==> src/rtl/swc_fabric_sink.sv <==
// Fabric sink for one swc_core source port: acks Wishbone fabric words, buffers them in a
// first-word-fall-through FIFO and presents frames as a valid/dreq beat stream with SOF/EOF.
module swc_fabric_sink #(
    parameter int unsigned g_fifo_depth      = 16,
    parameter int unsigned g_stall_threshold = 4
) (
    input  logic        clk_i,
    input  logic        rst_n_i,
    input  logic [15:0] snk_dat_i,
    input  logic [1:0]  snk_adr_i,
    input  logic [1:0]  snk_sel_i,
    input  logic        snk_cyc_i,
    input  logic        snk_stb_i,
    input  logic        snk_we_i,
    output logic        snk_stall_o,
    output logic        snk_ack_o,
    output logic        snk_err_o,
    output logic        snk_rty_o,
    output logic [15:0] rx_data_o,
    output logic [1:0]  rx_adr_o,
    output logic        rx_bytesel_o,
    output logic        rx_sof_o,
    output logic        rx_eof_o,
    output logic        rx_error_o,
    output logic        rx_valid_o,
    input  logic        rx_dreq_i,
    output logic [15:0] frame_cnt_o
);

    localparam int unsigned AddrW  = $clog2(g_fifo_depth);
    localparam int unsigned CntW   = AddrW + 1;
    localparam int unsigned EntryW = 22;
    localparam int unsigned StallAt = g_fifo_depth - g_stall_threshold;

    typedef enum logic [1:0] {StIdle, StRecv, StEndf} state_e;

    state_e            state_q;
    logic              cyc_q;
    logic              pushed_q;
    logic              frame_err_q;
    logic              stall_q;
    logic              ack_q;
    logic              err_q;
    logic [15:0]       frame_cnt_q;
    logic [AddrW-1:0]  wr_ptr_q;
    logic [AddrW-1:0]  rd_ptr_q;
    logic [CntW-1:0]   count_q;
    logic [CntW-1:0]   count_d;
    logic [EntryW-1:0] mem_q [g_fifo_depth];

    logic              xfer;
    logic              start;
    logic              in_frame;
    logic              frame_end;
    logic              fifo_full;
    logic              fifo_empty;
    logic              data_push;
    logic              eof_push;
    logic              push;
    logic              pop;
    logic              word_bad;
    logic              status_err;
    logic              sof;
    logic [EntryW-1:0] push_entry;
    logic [EntryW-1:0] head;

    assign xfer       = snk_cyc_i & snk_stb_i & ~stall_q;
    // cyc_q resets high so a cyc already asserted at reset release never opens a frame.
    assign start      = snk_cyc_i & ~cyc_q & (state_q != StRecv);
    assign in_frame   = start | ((state_q == StRecv) & snk_cyc_i);
    assign frame_end  = (state_q == StRecv) & ~snk_cyc_i;
    assign fifo_full  = count_q == CntW'(g_fifo_depth);
    assign fifo_empty = count_q == '0;

    assign data_push  = in_frame & xfer & snk_we_i & ~fifo_full;
    assign word_bad   = in_frame & xfer & (~snk_we_i | fifo_full);
    assign status_err = data_push & (snk_adr_i == 2'd2) & snk_dat_i[1];
    assign eof_push   = frame_end & pushed_q & ~fifo_full;
    assign push       = data_push | eof_push;
    assign pop        = ~fifo_empty & rx_dreq_i;
    assign sof        = start | ~pushed_q;

    // Entry layout: {eof, error, sof, bytesel, adr[1:0], dat[15:0]}.
    always_comb begin
        push_entry = '0;
        if (eof_push) begin
            push_entry[21] = 1'b1;
            push_entry[20] = frame_err_q;
        end else begin
            push_entry = {2'b00, sof, (snk_sel_i == 2'b10), snk_adr_i, snk_dat_i};
        end
    end

    always_comb begin
        count_d = count_q;
        if (push && !pop) begin
            count_d = count_q + CntW'(1);
        end else if (pop && !push) begin
            count_d = count_q - CntW'(1);
        end
    end

    always_ff @(posedge clk_i) begin
        if (push) begin
            mem_q[wr_ptr_q] <= push_entry;
        end
    end

    always_ff @(posedge clk_i) begin
        if (!rst_n_i) begin
            state_q     <= StIdle;
            cyc_q       <= 1'b1;
            pushed_q    <= 1'b0;
            frame_err_q <= 1'b0;
            stall_q     <= 1'b1;
            ack_q       <= 1'b0;
            err_q       <= 1'b0;
            frame_cnt_q <= '0;
            wr_ptr_q    <= '0;
            rd_ptr_q    <= '0;
            count_q     <= '0;
        end else begin
            cyc_q   <= snk_cyc_i;
            stall_q <= count_d >= CntW'(StallAt);
            ack_q   <= xfer & ~word_bad;
            err_q   <= word_bad;
            count_q <= count_d;
            if (push) begin
                wr_ptr_q <= wr_ptr_q + AddrW'(1);
            end
            if (pop) begin
                rd_ptr_q <= rd_ptr_q + AddrW'(1);
            end
            if (start) begin
                pushed_q    <= data_push;
                frame_err_q <= word_bad | status_err;
            end else begin
                pushed_q    <= pushed_q | data_push;
                frame_err_q <= frame_err_q | word_bad | status_err;
            end
            if (eof_push) begin
                frame_cnt_q <= frame_cnt_q + 16'd1;
            end
            case (state_q)
                StIdle:  if (start) state_q <= StRecv;
                StRecv:  if (!snk_cyc_i) state_q <= StEndf;
                StEndf:  state_q <= start ? StRecv : StIdle;
                default: state_q <= StIdle;
            endcase
        end
    end

    assign head = mem_q[rd_ptr_q];

    assign snk_stall_o  = stall_q;
    assign snk_ack_o    = ack_q;
    assign snk_err_o    = err_q;
    assign snk_rty_o    = 1'b0;
    assign frame_cnt_o  = frame_cnt_q;
    assign rx_valid_o   = ~fifo_empty;
    assign rx_eof_o     = rx_valid_o & head[21];
    assign rx_error_o   = rx_valid_o & head[20];
    assign rx_sof_o     = rx_valid_o & head[19];
    assign rx_bytesel_o = rx_valid_o & head[18];
    assign rx_adr_o     = rx_valid_o ? head[17:16] : 2'd0;
    assign rx_data_o    = rx_valid_o ? head[15:0] : 16'd0;

endmodule
==> config.mk <==
export PLATFORM = ihp-sg13g2
export DESIGN_NAME = swc_fabric_sink
export DESIGN_NICKNAME = d
export VERILOG_FILES = /design/src/rtl/swc_fabric_sink.sv
export SDC_FILE = /design/constraint.sdc
export NUM_CORES = 1
export LEC_CHECK = 0
export BUFFER_PORTS_ARGS = -buffer_cell sg13g2_buf_1
export CAP_MARGIN = 30
export CORE_UTILIZATION = 50
export CTS_BUF_LIST = sg13g2_buf_4
export DETAILED_ROUTE_END_ITERATION = 8
export PLACE_DENSITY = 0.69
export SYNTH_ARGS = -nofsm -noshare
export SYNTH_HDL_FRONTEND = slang
export SYNTH_SLANG_ARGS = --single-unit
export TNS_END_PERCENT = 20
==> constraint.sdc <==
create_clock -name clk_i -period 1.8 [get_ports clk_i]
set_clock_uncertainty 0.15 [all_clocks]
set_input_delay 0.18 -clock clk_i [delete_from_list [all_inputs] [get_ports clk_i]]
set_output_delay 0.18 -clock clk_i [all_outputs]
set_load 0.005 [all_outputs]
# Yosys cells after proc, flatten, opt, wreduce, memory -nomap -nowiden
# Memory sizes are Yosys's and may differ from the RTL's. A register that Yosys moved wholly into a read port is not among the register bits.
# Index checks and enable logic that the tools add are counted.
# classes
n_reduce_logical	7
order_cmp	1
add_sub_neg	5
mux	16
bitwise	36
n_eq_ne	8
# ops
op	count
1-bit bitwise AND	20
20-bit two-way mux	1
16-bit by 1-bit adder with 16-bit output (second input constant)	1
16-bit two-way mux	1
5-bit two-way mux	2
4-bit by 1-bit adder with 4-bit output (second input constant)	2
2-bit two-way mux	4
4-bit two-way mux	2
1-bit NOT	8
1-bit OR	8
2-bit equality test (second input constant)	3
2-bit one-hot mux with 3 select lines	1
5-bit by 1-bit adder with 5-bit output (second input constant)	1
5-bit equality test (second input constant)	1
5-bit by 4-bit >= comparator with 1-bit output (second input constant)	1
5-bit logical NOT	1
1-bit two-way mux	5
5-bit by 1-bit subtractor with 5-bit output (second input constant)	1
2-bit != test (second input constant)	2
2-bit by 1-bit equality test with 1-bit output (second input constant)	1
1-bit logical AND	2
1-bit logical NOT	2
2-bit logical NOT	1
2-bit by 1-bit != test with 1-bit output (second input constant)	1
2-bit AND reduction	1
# word_totals
regBits	37
mem_bits_rw	352
output_inout_bits	43
in_bits	26
memories	1
# memory_table
name	words	width	rd	rd_ports_with_merged_regs	wr	line_no	rtl
mem_q	16	22	1	1	1	49	logic [EntryW-1:0] mem_q [g_fifo_depth];

# Logic depth before layout (Yosys ltp)
# Gate-level depths: netlist of run 1.
# depth
depth_word	13
mapped_depth	10

# Worst setup path after synthesis of run 1
# No wires, ideal clock.
# synth_path
path_type	register to output
from	reg with a tool-made name
to	out rx_adr_o[0]
stages_incl_launch_ff	6
path_slack_ns	0.312
t_arrival_ns	1.158
n_path_buf	2
cell_sequence	dfrbpq_1 buf_2 buf_1 mux4_1 mux4_1 and2_1
# synth_lines
element	line_no	rtl
to (decl)	20	output logic [1:0] rx_adr_o,

==> summary.txt, run 1 <==
Run status
  – Outcome: finished, violations left
  – Violated checks: max-fanout violations, negative setup slack

Synth
  – Top post-synthesis cells by area: sg13g2_dfrbpq_1 (57%), sg13g2_mux4_1 (11%), sg13g2_o21ai_1 (9.6%), sg13g2_nand2_1 (8.0%), sg13g2_buf_4 (2.2%)
  – Part of the Yosys area used for sequential elements: between 50% and 60%
  – Gate Count Post-Synth: between 1.5k and 2k
  – Post-synthesis cell area: between 30,000 and 40,000 sq um
  – Post-synthesis sequential element count: 393
  – Post-synthesis cell type count: 38
  – Largest area contributor in the netlist: sg13g2_dfrbpq_1
  – Synth top area share: a little under three fifths
  – Post-Syn Area per Cell: about 21 sq um
  – Synth Warn #: 1

Layout
  – # fillers: ~3.4k
  – Area taken by multi-input logic gates: about 12,000 sq um
  – FF+latch area: 19,300 sq um
  – Net count of the finished layout: ~2.3k
  – Most common cell after layout, fill and taps aside: sg13g2_tiehi
  – Share of layout cells above drive strength 1: between 10% and 20%
  – Post-Layout Inst Area: 40,400 sq um
  – Antenna diode instance count: 0
  – Top library cells by usage in the layout, fill and taps aside: sg13g2_tiehi (393), sg13g2_dfrbpq_1 (389), sg13g2_nand2_1 (371)
  – Layout Area Growth over Synthesis: 20.0%

Global routing
  – First-pass GRT wire length: 97.4 mm
  – Metal2 track utilization from global routing: 23.7%
  – Global-route layer with the greatest usage: Metal2
  – Via count of the first global-routing pass: between 10k and 15k
  – All-Layer GR Usage: a little under a tenth
  – Total global routing overflow: 0
  – Metal4 Usage GRT: 0.251%
  – Metal3 track demand over resource: 14.9%
  – Pin count of the biggest net entering global routing: 17
  – Number of antenna violations at the first check in global routing: 0

Critical path
  – Data required time of the worst path: ~1500 ps
  – Data arrival time of the critical path: between 1500 and 2000 ps
  – Crit. End Element: output port
  – Critical Path Start Type: flip-flop
  – Setup CP Type: reg2out
  – Max Fanout on Critical Path: 7

Route
  – Total Routed Length: around 62 mm
  – Number of iterations in the first detailed-routing pass: 4
  – Vias per Instance: ~5.7
  – Post-DRT Antenna Nets: 0
  – DR iter-0 viols: 602
  – Length of routed Metal3 wiring: ~26 mm
  – Number of remaining DRC errors: 0
  – Wire length the detailed router placed on Metal2: about 34 mm
  – Via total after detailed routing: approximately 14k
  – Metal4 WL post-DR: 1.49 mm
  – Average wire per standard cell: ~26 um

Clock tree
  – Latest clock arrival within the worst-skew pair: 460 ps
  – Root buffer cell: sg13g2_buf_4
  – CTS tree: done
  – Clock H-tree levels: 4
  – Maximum count of clock buffers along a single path: 3
  – Register clock-pin slew on the reported worst setup and hold paths: about 50 ps
  – Clock buffers created by TritonCTS: 89
  – Clock tree sinks: slightly below 400

Floorplan
  – Overall die width: approximately 300 um
  – Die Area: about 87,000 sq um
  – IO Count: 69
  – Initial Util: 50.6%
  – Die Ht: approximately 290 um
  – Rows: 68
  – Floorplan Core Area: approximately 67,000 sq um
  – Number of tap cells inserted: 0

STA
  – Period Utilization, post-route: 106%
  – Final setup violation count: 21
  – Final worst path period need: roughly 1900 ps
  – Post-Route Hold Slack: roughly 140 ps
  – Setup repair after global routing missed its margin: true
  – Highest attainable clock frequency: around 520 MHz
  – Worst-Margin Slew: around 430 ps
  – Endpoints failing hold: 0
  – Final number of max-transition violations: 0
  – Number of max-fanout violations in the final report: 1
  – Tightest slew margin relative to the limit: between 80% and 90%
  – Min setup slack post-route: -109 ps

Placed design
  – Number of input and output port buffers inserted: 67
  – Post-place instance area: 37,600 sq um
  – DPL Wire Length: between 40 and 50 mm
  – Final weighted congestion in routability-driven placement: approximately 0.46
  – Post-placement setup slack: -7.06 ps

Power and ir drop
  – Switching power of the nets: roughly 3.6 mW
  – Power, Total: 19.3 mW
  – Internal Power: 15.7 mW
  – Max IR drop VDD: 0.0105 V
  – Part of the total power dissipated in the clock network: 21.9%
  – Leakage power summed over all cells: 1860 nW
  – Power share of the sequential group: 63.8%
  – Power density over cell area: about 480 nW/um^2
  – Net switching share of the total power: ~18%
  – Share of total power in combinational logic: 14.3%

Job
  – # Max-Cap Violations: 0

Hold path
  – Worst min-delay path category: reg2reg
per-layer routing:
layer | vias to the layer above | part of all wire, %
Metal1 | 7082 | -
Metal2 | 6211 | 55
Metal3 | 220 | 42
Metal4 | 0 | 2.4
Metal5 | - | 0
stage by stage:
stage,setup TNS (ps),utilization [%],std cells
2_1_floorplan,0,-,2019
3_3_place_gp,-1.93,56.4,2174
3_5_place_dp,-14.2,56.4,2174
4_1_cts,-2280,60.3,2347
5_1_grt,-4670,60.7,2355
6_report,-1240,60.7,2355
cell type report:
| cell class | instances | area share, % |
|---|---|---|
| sequential | 393 | 47.6 |
| inverter | 8 | 0.121 |
| clock buffer | 97 | 3.48 |
| timing repair buffer | 353 | 10.4 |
| multi-input combinational | 1067 | 30.7 |
| tie | 394 | 7.07 |
| clock inverter | 43 | 0.610 |
cell families after synthesis:
group / Yosys count / share of synthesized area, %
flip-flops: 393 / 57.2
buffers and inverters: 165 / 6.20
multiplexers: 116 / 12.2
XOR/XNOR: 25 / 1.08
AND/OR/NAND/NOR: 539 / 12.8
other: 2 / 0.0431
AO/OA/AOI/OAI: 387 / 10.5
power groups by stage:
stage	clock network, mW	registers, mW	logic, mW
6_report	4.22	12.3	2.75
5_1_grt	4.65	12.3	2.98
4_1_cts	4.27	12.3	2.54
3_5_place_dp	0	12.5	2.31
3_3_place_gp	0	12.4	2.29
2_1_floorplan	0	12.4	1.70
cell usage after synthesis, drive strengths merged:
cell type    n
nor3         9
mux2        15
o21ai      357
tiehi        1
nand3b       4
a21o         2
and2        26
a22oi        3
buf        157
dfrbpq     393
nand3        8
xnor2       12
a221oi       1
a21oi       24
nor2b        3
nor4         2
nor2        47
nand4       23
mux4       101
inv          8
nand2b      13
xor2        13
and3        11
or4          1
nand2      392
tielo        1
repair_timing:
| item | CTS | global route |
|---|---|---|
| gates resized for setup | 69 | 39 |
| endpoints found under the hold margin | 266 | 0 |
| hold buffers | 26 | 0 |
| endpoints found under the setup margin | 24 | 88 |
| pin swaps | 2 | 11 |
| setup buffers | 7 | 8 |
flip-flops by register name (all words and copies together) (netlist names), named ones only:
register,cells
snk_err_o,1
rd_ptr_q,4
count_q,5
state_q,2
pushed_q,1
mem_q,352
cyc_q,1
frame_err_q,1
snk_stall_o,1
snk_ack_o,1
frame_cnt_o,16
wr_ptr_q,4
critical path, stage by stage, from the launching register on:
cell             delay, ps
sg13g2_dfrbpq_2        230
sg13g2_buf_8           110
sg13g2_buf_8           110
sg13g2_mux4_1          280
sg13g2_mux4_1          230
sg13g2_and2_1           80
sg13g2_buf_1            70
final timing paths:
kind	startpoint	slack [ps]	endpoint	cells after the start
max	flip-flop	-110	rx_sof_o	6
min reg2reg	mem_q[1][0]	140	mem_q[1][0]	2
max reg2reg	count_q[2]	80	mem_q[1][18]	7
min	mem_q[1][0]	140	mem_q[1][0]	2
(Power assumes the default switching activity.)
==> run 2, diff against run 1 <==
- SKIP_LAST_GASP: unset -> 1
==> run 2 against run 1 <==
Effect of this change:
- the run still ends with max-fanout violations, negative setup slack unresolved
- critical path depth unchanged
- via count grew 0.16%
- final cell count increased by 0.17%
- fmax grew 0.26%
- utilization hardly changed
- sequential cell count did not move
- combinational power fell by 3%
- routed wire length about the same
- setup slack improved by 4.9 ps
- sequential power hardly changed
- count of clock-buffer cells in the layout did not move
==> summary.txt, run 2 (synthesis results as in run 1) <==
Clock tree
  – Maximum count of clock buffers along a single path: 3 (unchanged)
  – Clock buffers created by TritonCTS: 89 (unchanged)
  – Latest clock arrival within the worst-skew pair: 460 ps (about the same)
  – Register clock-pin slew on the reported worst setup and hold paths: 40 ps (about the same)
  – Clock H-tree levels: 4 (unchanged)
  – CTS tree: done
  – Clock tree sinks: 393 (unchanged)
  – Root buffer cell: sg13g2_buf_4

Layout
  – Layout Cells excl Fill: 2,359 (+0.17%)
  – Most common cell after layout, fill and taps aside: sg13g2_tiehi
  – Share of the core filled with cells in the final layout: 60.6% (about the same)
  – Post-Layout Inst Area: 40,400 sq um (about the same)
  – Flip-flop count of the largest register after layout: 352 (unchanged)
  – Reg with most FFs: mem_q
  – Layout Area Growth over Synthesis: 20.0% (about the same)
  – Top library cells by usage in the layout, fill and taps aside: sg13g2_tiehi (393), sg13g2_dfrbpq_1 (389), sg13g2_nand2_1 (371)
  – Share of layout cells above drive strength 1: 13.7% (-0.28 points)
  – Net count of the finished layout: 2,336 (+0.17%)
  – Antenna diode instance count: 0 (unchanged)

Critical path
  – Critical Path Start Type: flip-flop
  – Ordered cell list for the critical path: buf_8, buf_8, mux4_1, mux4_1, and2_1, buf_1
  – Setup CP Type: reg2out
  – Maximum single-stage delay on the critical path: 280 ps (about the same)
  – Max Fanout on Critical Path: 8 (+1)
  – Worst Reg-to-Reg Cells: 7 (unchanged)
  – Worst reg2reg endpoint: mem_q[10][18]
  – Flop-to-flop setup slack: 40 ps (-40 ps)
  – Data arrival time of the critical path: 1570 ps (about the same)
  – Crit. End Element: output port
  – Critical R2R Launch: count_q[2]
  – Slowest-stage cell, CP: sg13g2_mux4_1
  – Data required time of the worst path: 1470 ps (about the same)

Route
  – Metal4 WL post-DR: 1.80 mm (+21%)
  – Via total after detailed routing: 13.5k (+0.16%)
  – Post-DRT Antenna Nets: 0 (unchanged)
  – Wire length the detailed router placed on Metal2: 34.1 mm (-0.97%)
  – Vias per Instance: 5.74 (about the same)
  – Length of routed Metal3 wiring: 26.3 mm (-0.11%)
  – Total Routed Length: 62.2 mm (about the same)
  – Number of remaining DRC errors: 0 (unchanged)
  – Number of iterations in the first detailed-routing pass: 4 (unchanged)
  – DR iter-0 viols: 646 (+7.3%)
  – Average wire per standard cell: 26.4 um (-0.25%)

Floorplan
  – Overall die width: 295 um (unchanged)
  – Number of tap cells inserted: 0 (unchanged)
  – Die Ht: 295 um (unchanged)
  – IO Count: 69 (unchanged)
  – Die Area: 86,800 sq um (unchanged)
  – Initial Util: 50.6% (unchanged)
  – Rows: 68 (unchanged)
  – Floorplan Core Area: 66,600 sq um (unchanged)

STA
  – Period Utilization, post-route: 106% (-0.27 points)
  – Final worst path period need: 1900 ps (-4.88 ps)
  – Final number of max-transition violations: 0 (unchanged)
  – Endpoints failing hold: 0 (unchanged)
  – Highest attainable clock frequency: 525 MHz (+0.26%)
  – Tightest slew margin relative to the limit: 83.4% (+0.35 points)
  – Number of max-fanout violations in the final report: 1 (unchanged)
  – Min setup slack post-route: -104 ps (+4.88 ps)
  – Worst-Margin Slew: 417 ps (-8.78 ps)
  – Final setup violation count: 22 (+4.8%)
  – Setup repair after global routing missed its margin: true

Power and ir drop
  – Power, Total: 19.2 mW (-0.40%)
  – Power density over cell area: 475 nW/um^2 (-0.34%)
  – Leakage power summed over all cells: 1860 nW (about the same)
  – Max IR drop VDD: 0.0122 V (+17%)

Placed design
  – Dpl cells: 2,174 (unchanged)
  – DPL Wire Length: 46.8 mm (unchanged)
  – Post-placement setup slack: -7.06 ps (unchanged)
  – Number of input and output port buffers inserted: 67 (unchanged)
  – Final weighted congestion in routability-driven placement: 0.462 (unchanged)
  – Post-place instance area: 37,600 sq um (unchanged)

Run status
  – Outcome: finished, violations left
  – Violated checks: max-fanout violations, negative setup slack

Hold path
  – End point of the most critical hold path: mem_q[4][14]
  – Worst min-delay path category: reg2reg
  – Beginning of the worst hold path: mem_q[4][14]
  – Hold Path Cell Cnt: 2 (unchanged)

Global routing
  – Via count of the first global-routing pass: 14.0k (-0.21%)
  – Total global routing overflow: 0 (unchanged)
  – All-Layer GR Usage: 9.50% (-0.011 points)
  – First-pass GRT wire length: 97.3 mm (-0.10%)
  – Pin count of the biggest net entering global routing: 17 (unchanged)
  – Number of antenna violations at the first check in global routing: 0 (unchanged)

Job
  – # Max-Cap Violations: 0 (unchanged)
-- run 2: final cells by class --
class	instances	area, sq um
flip-flops and latches	393	19300
inverters	8	49.0
multi-input cells	1067	12400
clock buffers	97	1410
fillers	3389	26200
clock inverters	43	247
tie cells	394	2860
repair buffers	357	4180
-- run 2: power breakdown --
group	total (mW)	switching, mW	internal, mW
clock network	4.22	2.16	2.05
registers	12.3	0.127	12.2
logic	2.67	1.25	1.42
-- run 2: through the flow --
stage	TNS, ps	hold WS, ps
detailed placement	-14.2	125
finish	-1370	135
CTS	-2560	138
global route	-5210	122
global placement	-1.93	120
floorplan	0	112
-- run 2: how the worst max path moves through the flow --
| stage | end | slack [ps] |
|---|---|---|
| 2_1_floorplan | rx_adr_o[0] | 310 |
| 3_3_place_gp | mem_q[4][18] | -2 |
| 3_5_place_dp | mem_q[7][4] | -7 |
| 4_1_cts | rx_data_o[1] | -140 |
| 5_1_grt | rx_data_o[6] | -240 |
| 6_report | rx_data_o[14] | -100 |
-- run 2: repair_timing --
item	4_1_cts	5_1_grt
hold buffers	26	0
endpoints found under the hold margin	266	0
gates cloned	0	0
setup buffers	7	12
endpoints found under the setup margin	24	233
pin swaps	1	3
gates resized for setup	53	44
-- run 2: layer usage --
| layer | vias up | GRT usage, % | share of wire, % |
|---|---|---|---|
| Metal2 | 6200 | 23.7 | 55 |
| Metal5 | - | 0 | 0 |
| Metal3 | 244 | 14.9 | 42 |
| Metal1 | 7090 | - | - |
| Metal4 | 0 | 0.246 | 2.9 |
-- run 2: worst max-delay path: cells and delay by family (launching register included) --
| family | cells | cell delay [ps] |
|---|---|---|
| buf+inv | 3 | 300 |
| flops | 1 | 230 |
| mux | 2 | 500 |
| simple gates | 1 | 80 |
==> run 3, diff against run 2 <==
- CORE_UTILIZATION: 50 -> 35
- PLACE_DENSITY: 0.69 -> unset
==> run 3 against run 2 <==
Effect of this change:
- die area up 37%
- power up 2.0%
- non-clock buffer count up 32
- fmax up 0.24%
- the run still ends with max-fanout violations, negative setup slack unresolved
- sequential power about the same
- highest routed layer is now Metal5
- design area up 2.3%
- sequential share of layout area down 1.0 points
- setup slack better by 4.5 ps
- final cell count up 0.93%
- count of clock-buffer cells in the layout unchanged
- routed wire length up 3.1%
- critical endpoint is now rx_data_o[1]
- register-to-register slack better by 20 ps
==> summary.txt, run 3 (synthesis results as in run 1) <==
Layout
  – Reg with most FFs: mem_q
  – Most common cell after layout, fill and taps aside: sg13g2_tiehi
  – Top library cells by usage in the layout, fill and taps aside: sg13g2_tiehi (393), sg13g2_dfrbpq_1 (388), sg13g2_nand2_1 (367)
  – Share of layout cells above drive strength 1: 15.0% (+1.3 points)
  – # fillers: 5,549 (+64%)
  – Flip-flop count of the largest register after layout: 352 (unchanged)
  – Net count of the finished layout: 2,367 (+1.3%)
  – Layout Cells excl Fill: 2,381 (+0.93%)
  – Layout Area Growth over Synthesis: 22.7%
  – Share of the core filled with cells in the final layout: 43.6% (-17 points)
  – Antenna diode instance count: 0 (unchanged)

Power and ir drop
  – Switching power of the nets: 3.64 mW (+2.6%)
  – Part of the total power dissipated in the clock network: 21.6% (-0.4 points)
  – Share of total power in combinational logic: 15.6% (+1.7 points)
  – Internal Power: 15.9 mW (+1.9%)
  – Power share of the sequential group: 62.8% (-1.3 points)
  – Leakage power summed over all cells: 3580 nW (+93%)
  – Net switching share of the total power: 18.6% (+0.11 points)
  – Max IR drop VDD: 0.0153 V (+25%)
  – Power, Total: 19.6 mW (+2.0%)
  – Power density over cell area: 474 nW/um^2 (-0.24%)

Route
  – Average wire per standard cell: 26.9 um (+2.2%)
  – Vias per Instance: 5.65 (-1.6%)
  – Via total after detailed routing: 13.4k (-0.64%)
  – DR iter-0 viols: 682 (+5.6%)
  – Post-DRT Antenna Nets: 0 (unchanged)
  – Total Routed Length: 64.1 mm (+3.1%)
  – Number of remaining DRC errors: 0 (unchanged)
  – Number of iterations in the first detailed-routing pass: 4 (unchanged)

Clock tree
  – Root buffer cell: sg13g2_buf_4
  – CTS tree: done
  – Register clock-pin slew on the reported worst setup and hold paths: 50 ps (about the same)
  – Clock tree sinks: 393 (unchanged)
  – Latest clock arrival within the worst-skew pair: 470 ps (about the same)
  – Maximum count of clock buffers along a single path: 3 (unchanged)
  – Clock H-tree levels: 4 (unchanged)
  – Clock buffers created by TritonCTS: 88 (-1.1%)

Critical path
  – Setup CP Type: reg2out
  – Worst reg2reg endpoint: mem_q[12][20]
  – Data arrival time of the critical path: 1570 ps (about the same)
  – Max Fanout on Critical Path: 8 (unchanged)
  – Critical R2R Launch: count_q[2]
  – Crit. End Element: output port
  – Data required time of the worst path: 1470 ps (about the same)
  – Worst Reg-to-Reg Cells: 10 (+3)
  – Critical Path Start Type: flip-flop
  – Flop-to-flop setup slack: 60 ps (+20 ps)

Global routing
  – All-Layer GR Usage: 6.93% (-2.6 points)
  – Via count of the first global-routing pass: 14.0k (+0.029%)
  – Total global routing overflow: 0 (unchanged)
  – Number of antenna violations at the first check in global routing: 0 (unchanged)
  – First-pass GRT wire length: 98.0 mm (+0.70%)
  – Pin count of the biggest net entering global routing: 17 (unchanged)

Hold path
  – Worst min-delay path category: reg2reg
  – Beginning of the worst hold path: mem_q[2][6]
  – Hold Path Cell Cnt: 2 (unchanged)
  – End point of the most critical hold path: mem_q[2][6]

STA
  – Endpoints failing hold: 0 (unchanged)
  – Final worst path period need: 1900 ps (-4.53 ps)
  – Final setup violation count: 20 (-9.1%)
  – Number of max-fanout violations in the final report: 1 (unchanged)
  – Final number of max-transition violations: 0 (unchanged)
  – Min setup slack post-route: -99.8 ps (+4.53 ps)
  – Highest attainable clock frequency: 526 MHz (+0.24%)
  – Worst-Margin Slew: 255 ps (-162 ps)
  – Tightest slew margin relative to the limit: 89.8% (+6.5 points)
  – Setup repair after global routing missed its margin: true
  – Period Utilization, post-route: 106% (-0.25 points)

Floorplan
  – Die Ht: 345 um (+17%)
  – Number of tap cells inserted: 0 (unchanged)
  – Die Area: 119,000 sq um (+37%)
  – Floorplan Core Area: 94,800 sq um (+42%)
  – Overall die width: 345 um (+17%)
  – Rows: 81 (+19%)
  – Initial Util: 35.5% (-15 points)
  – IO Count: 69 (unchanged)

Job
  – # Max-Cap Violations: 0 (unchanged)

Run status
  – Outcome: finished, violations left
  – Violated checks: max-fanout violations, negative setup slack

Placed design
  – DPL Wire Length: 48.2 mm (+2.9%)
  – Number of input and output port buffers inserted: 67 (unchanged)
  – Dpl cells: 2,180 (+0.28%)
  – Final weighted congestion in routability-driven placement: 0.463 (+0.17%)
[run 3: power groups by stage]
stage	combinational [mW]	clock [mW]	sequential, mW
6_report	3.05	4.22	12.3
2_1_floorplan	1.70	0	12.4
4_1_cts	2.62	4.26	12.3
5_1_grt	3.30	4.64	12.3
3_3_place_gp	2.37	0	12.4
3_5_place_dp	2.37	0	12.5
[run 3: worst max-delay path, stage by stage (launching register included)]
cell             delay (ps)
sg13g2_dfrbpq_2         220
sg13g2_buf_4            150
sg13g2_buf_4            160
sg13g2_mux4_1           180
sg13g2_mux4_1           240
sg13g2_and2_1            90
sg13g2_buf_1             70
[run 3: final cells by class]
type	instances	area, sq um	share of cell area (%)
repair buffers	389	5080	12.3
tie cells	394	2860	6.92
flip-flops and latches	393	19300	46.6
inverters	8	49.0	0.119
multi-input cells	1067	12500	30.1
clock buffers	97	1410	3.41
clock inverters	33	196	0.474
[run 3: layer usage]
| layer | GRT usage, % | routed length, um | part of all wire (%) | vias to the layer above |
|---|---|---|---|---|
| Metal1 | - | - | - | 7162 |
| Metal2 | 17.2 | 35700 | 56 | 6077 |
| Metal4 | 0.0921 | 1280 | 2.0 | 2 |
| Metal3 | 11.0 | 27100 | 42 | 206 |
| Metal5 | 0 | 8 | 0.012 | - |
[run 3: worst max path at each step]
| stage | to |
|---|---|
| 3_5_place_dp | mem_q[12][3] |
| 3_3_place_gp | mem_q[12][12] |
| 2_1_floorplan | rx_adr_o[0] |
| 5_1_grt | rx_data_o[9] |
| 6_report | rx_data_o[1] |
| 4_1_cts | rx_data_o[9] |
[run 3: timing repair]
item	in CTS	in global routing
gates cloned	0	0
resized for setup	77	116
endpoints found under the setup margin	37	331
setup buffers	6	46
hold buffers	26	0
hold endpoints to repair	316	0
pin swaps	5	23
[run 3: stage by stage]
step | setup slack [ps] | hold slack (ps) | area (sq um) | TNS (ps)
finish | -99.8 | 136 | 41300 | -1160
global route | -254 | 118 | 41300 | -6070
CTS | -190 | 138 | 40100 | -3410
detailed placement | -73.6 | 126 | 37500 | -576
global placement | -36.9 | 121 | 37500 | -139
floorplan | 312 | 112 | 36500 | 0
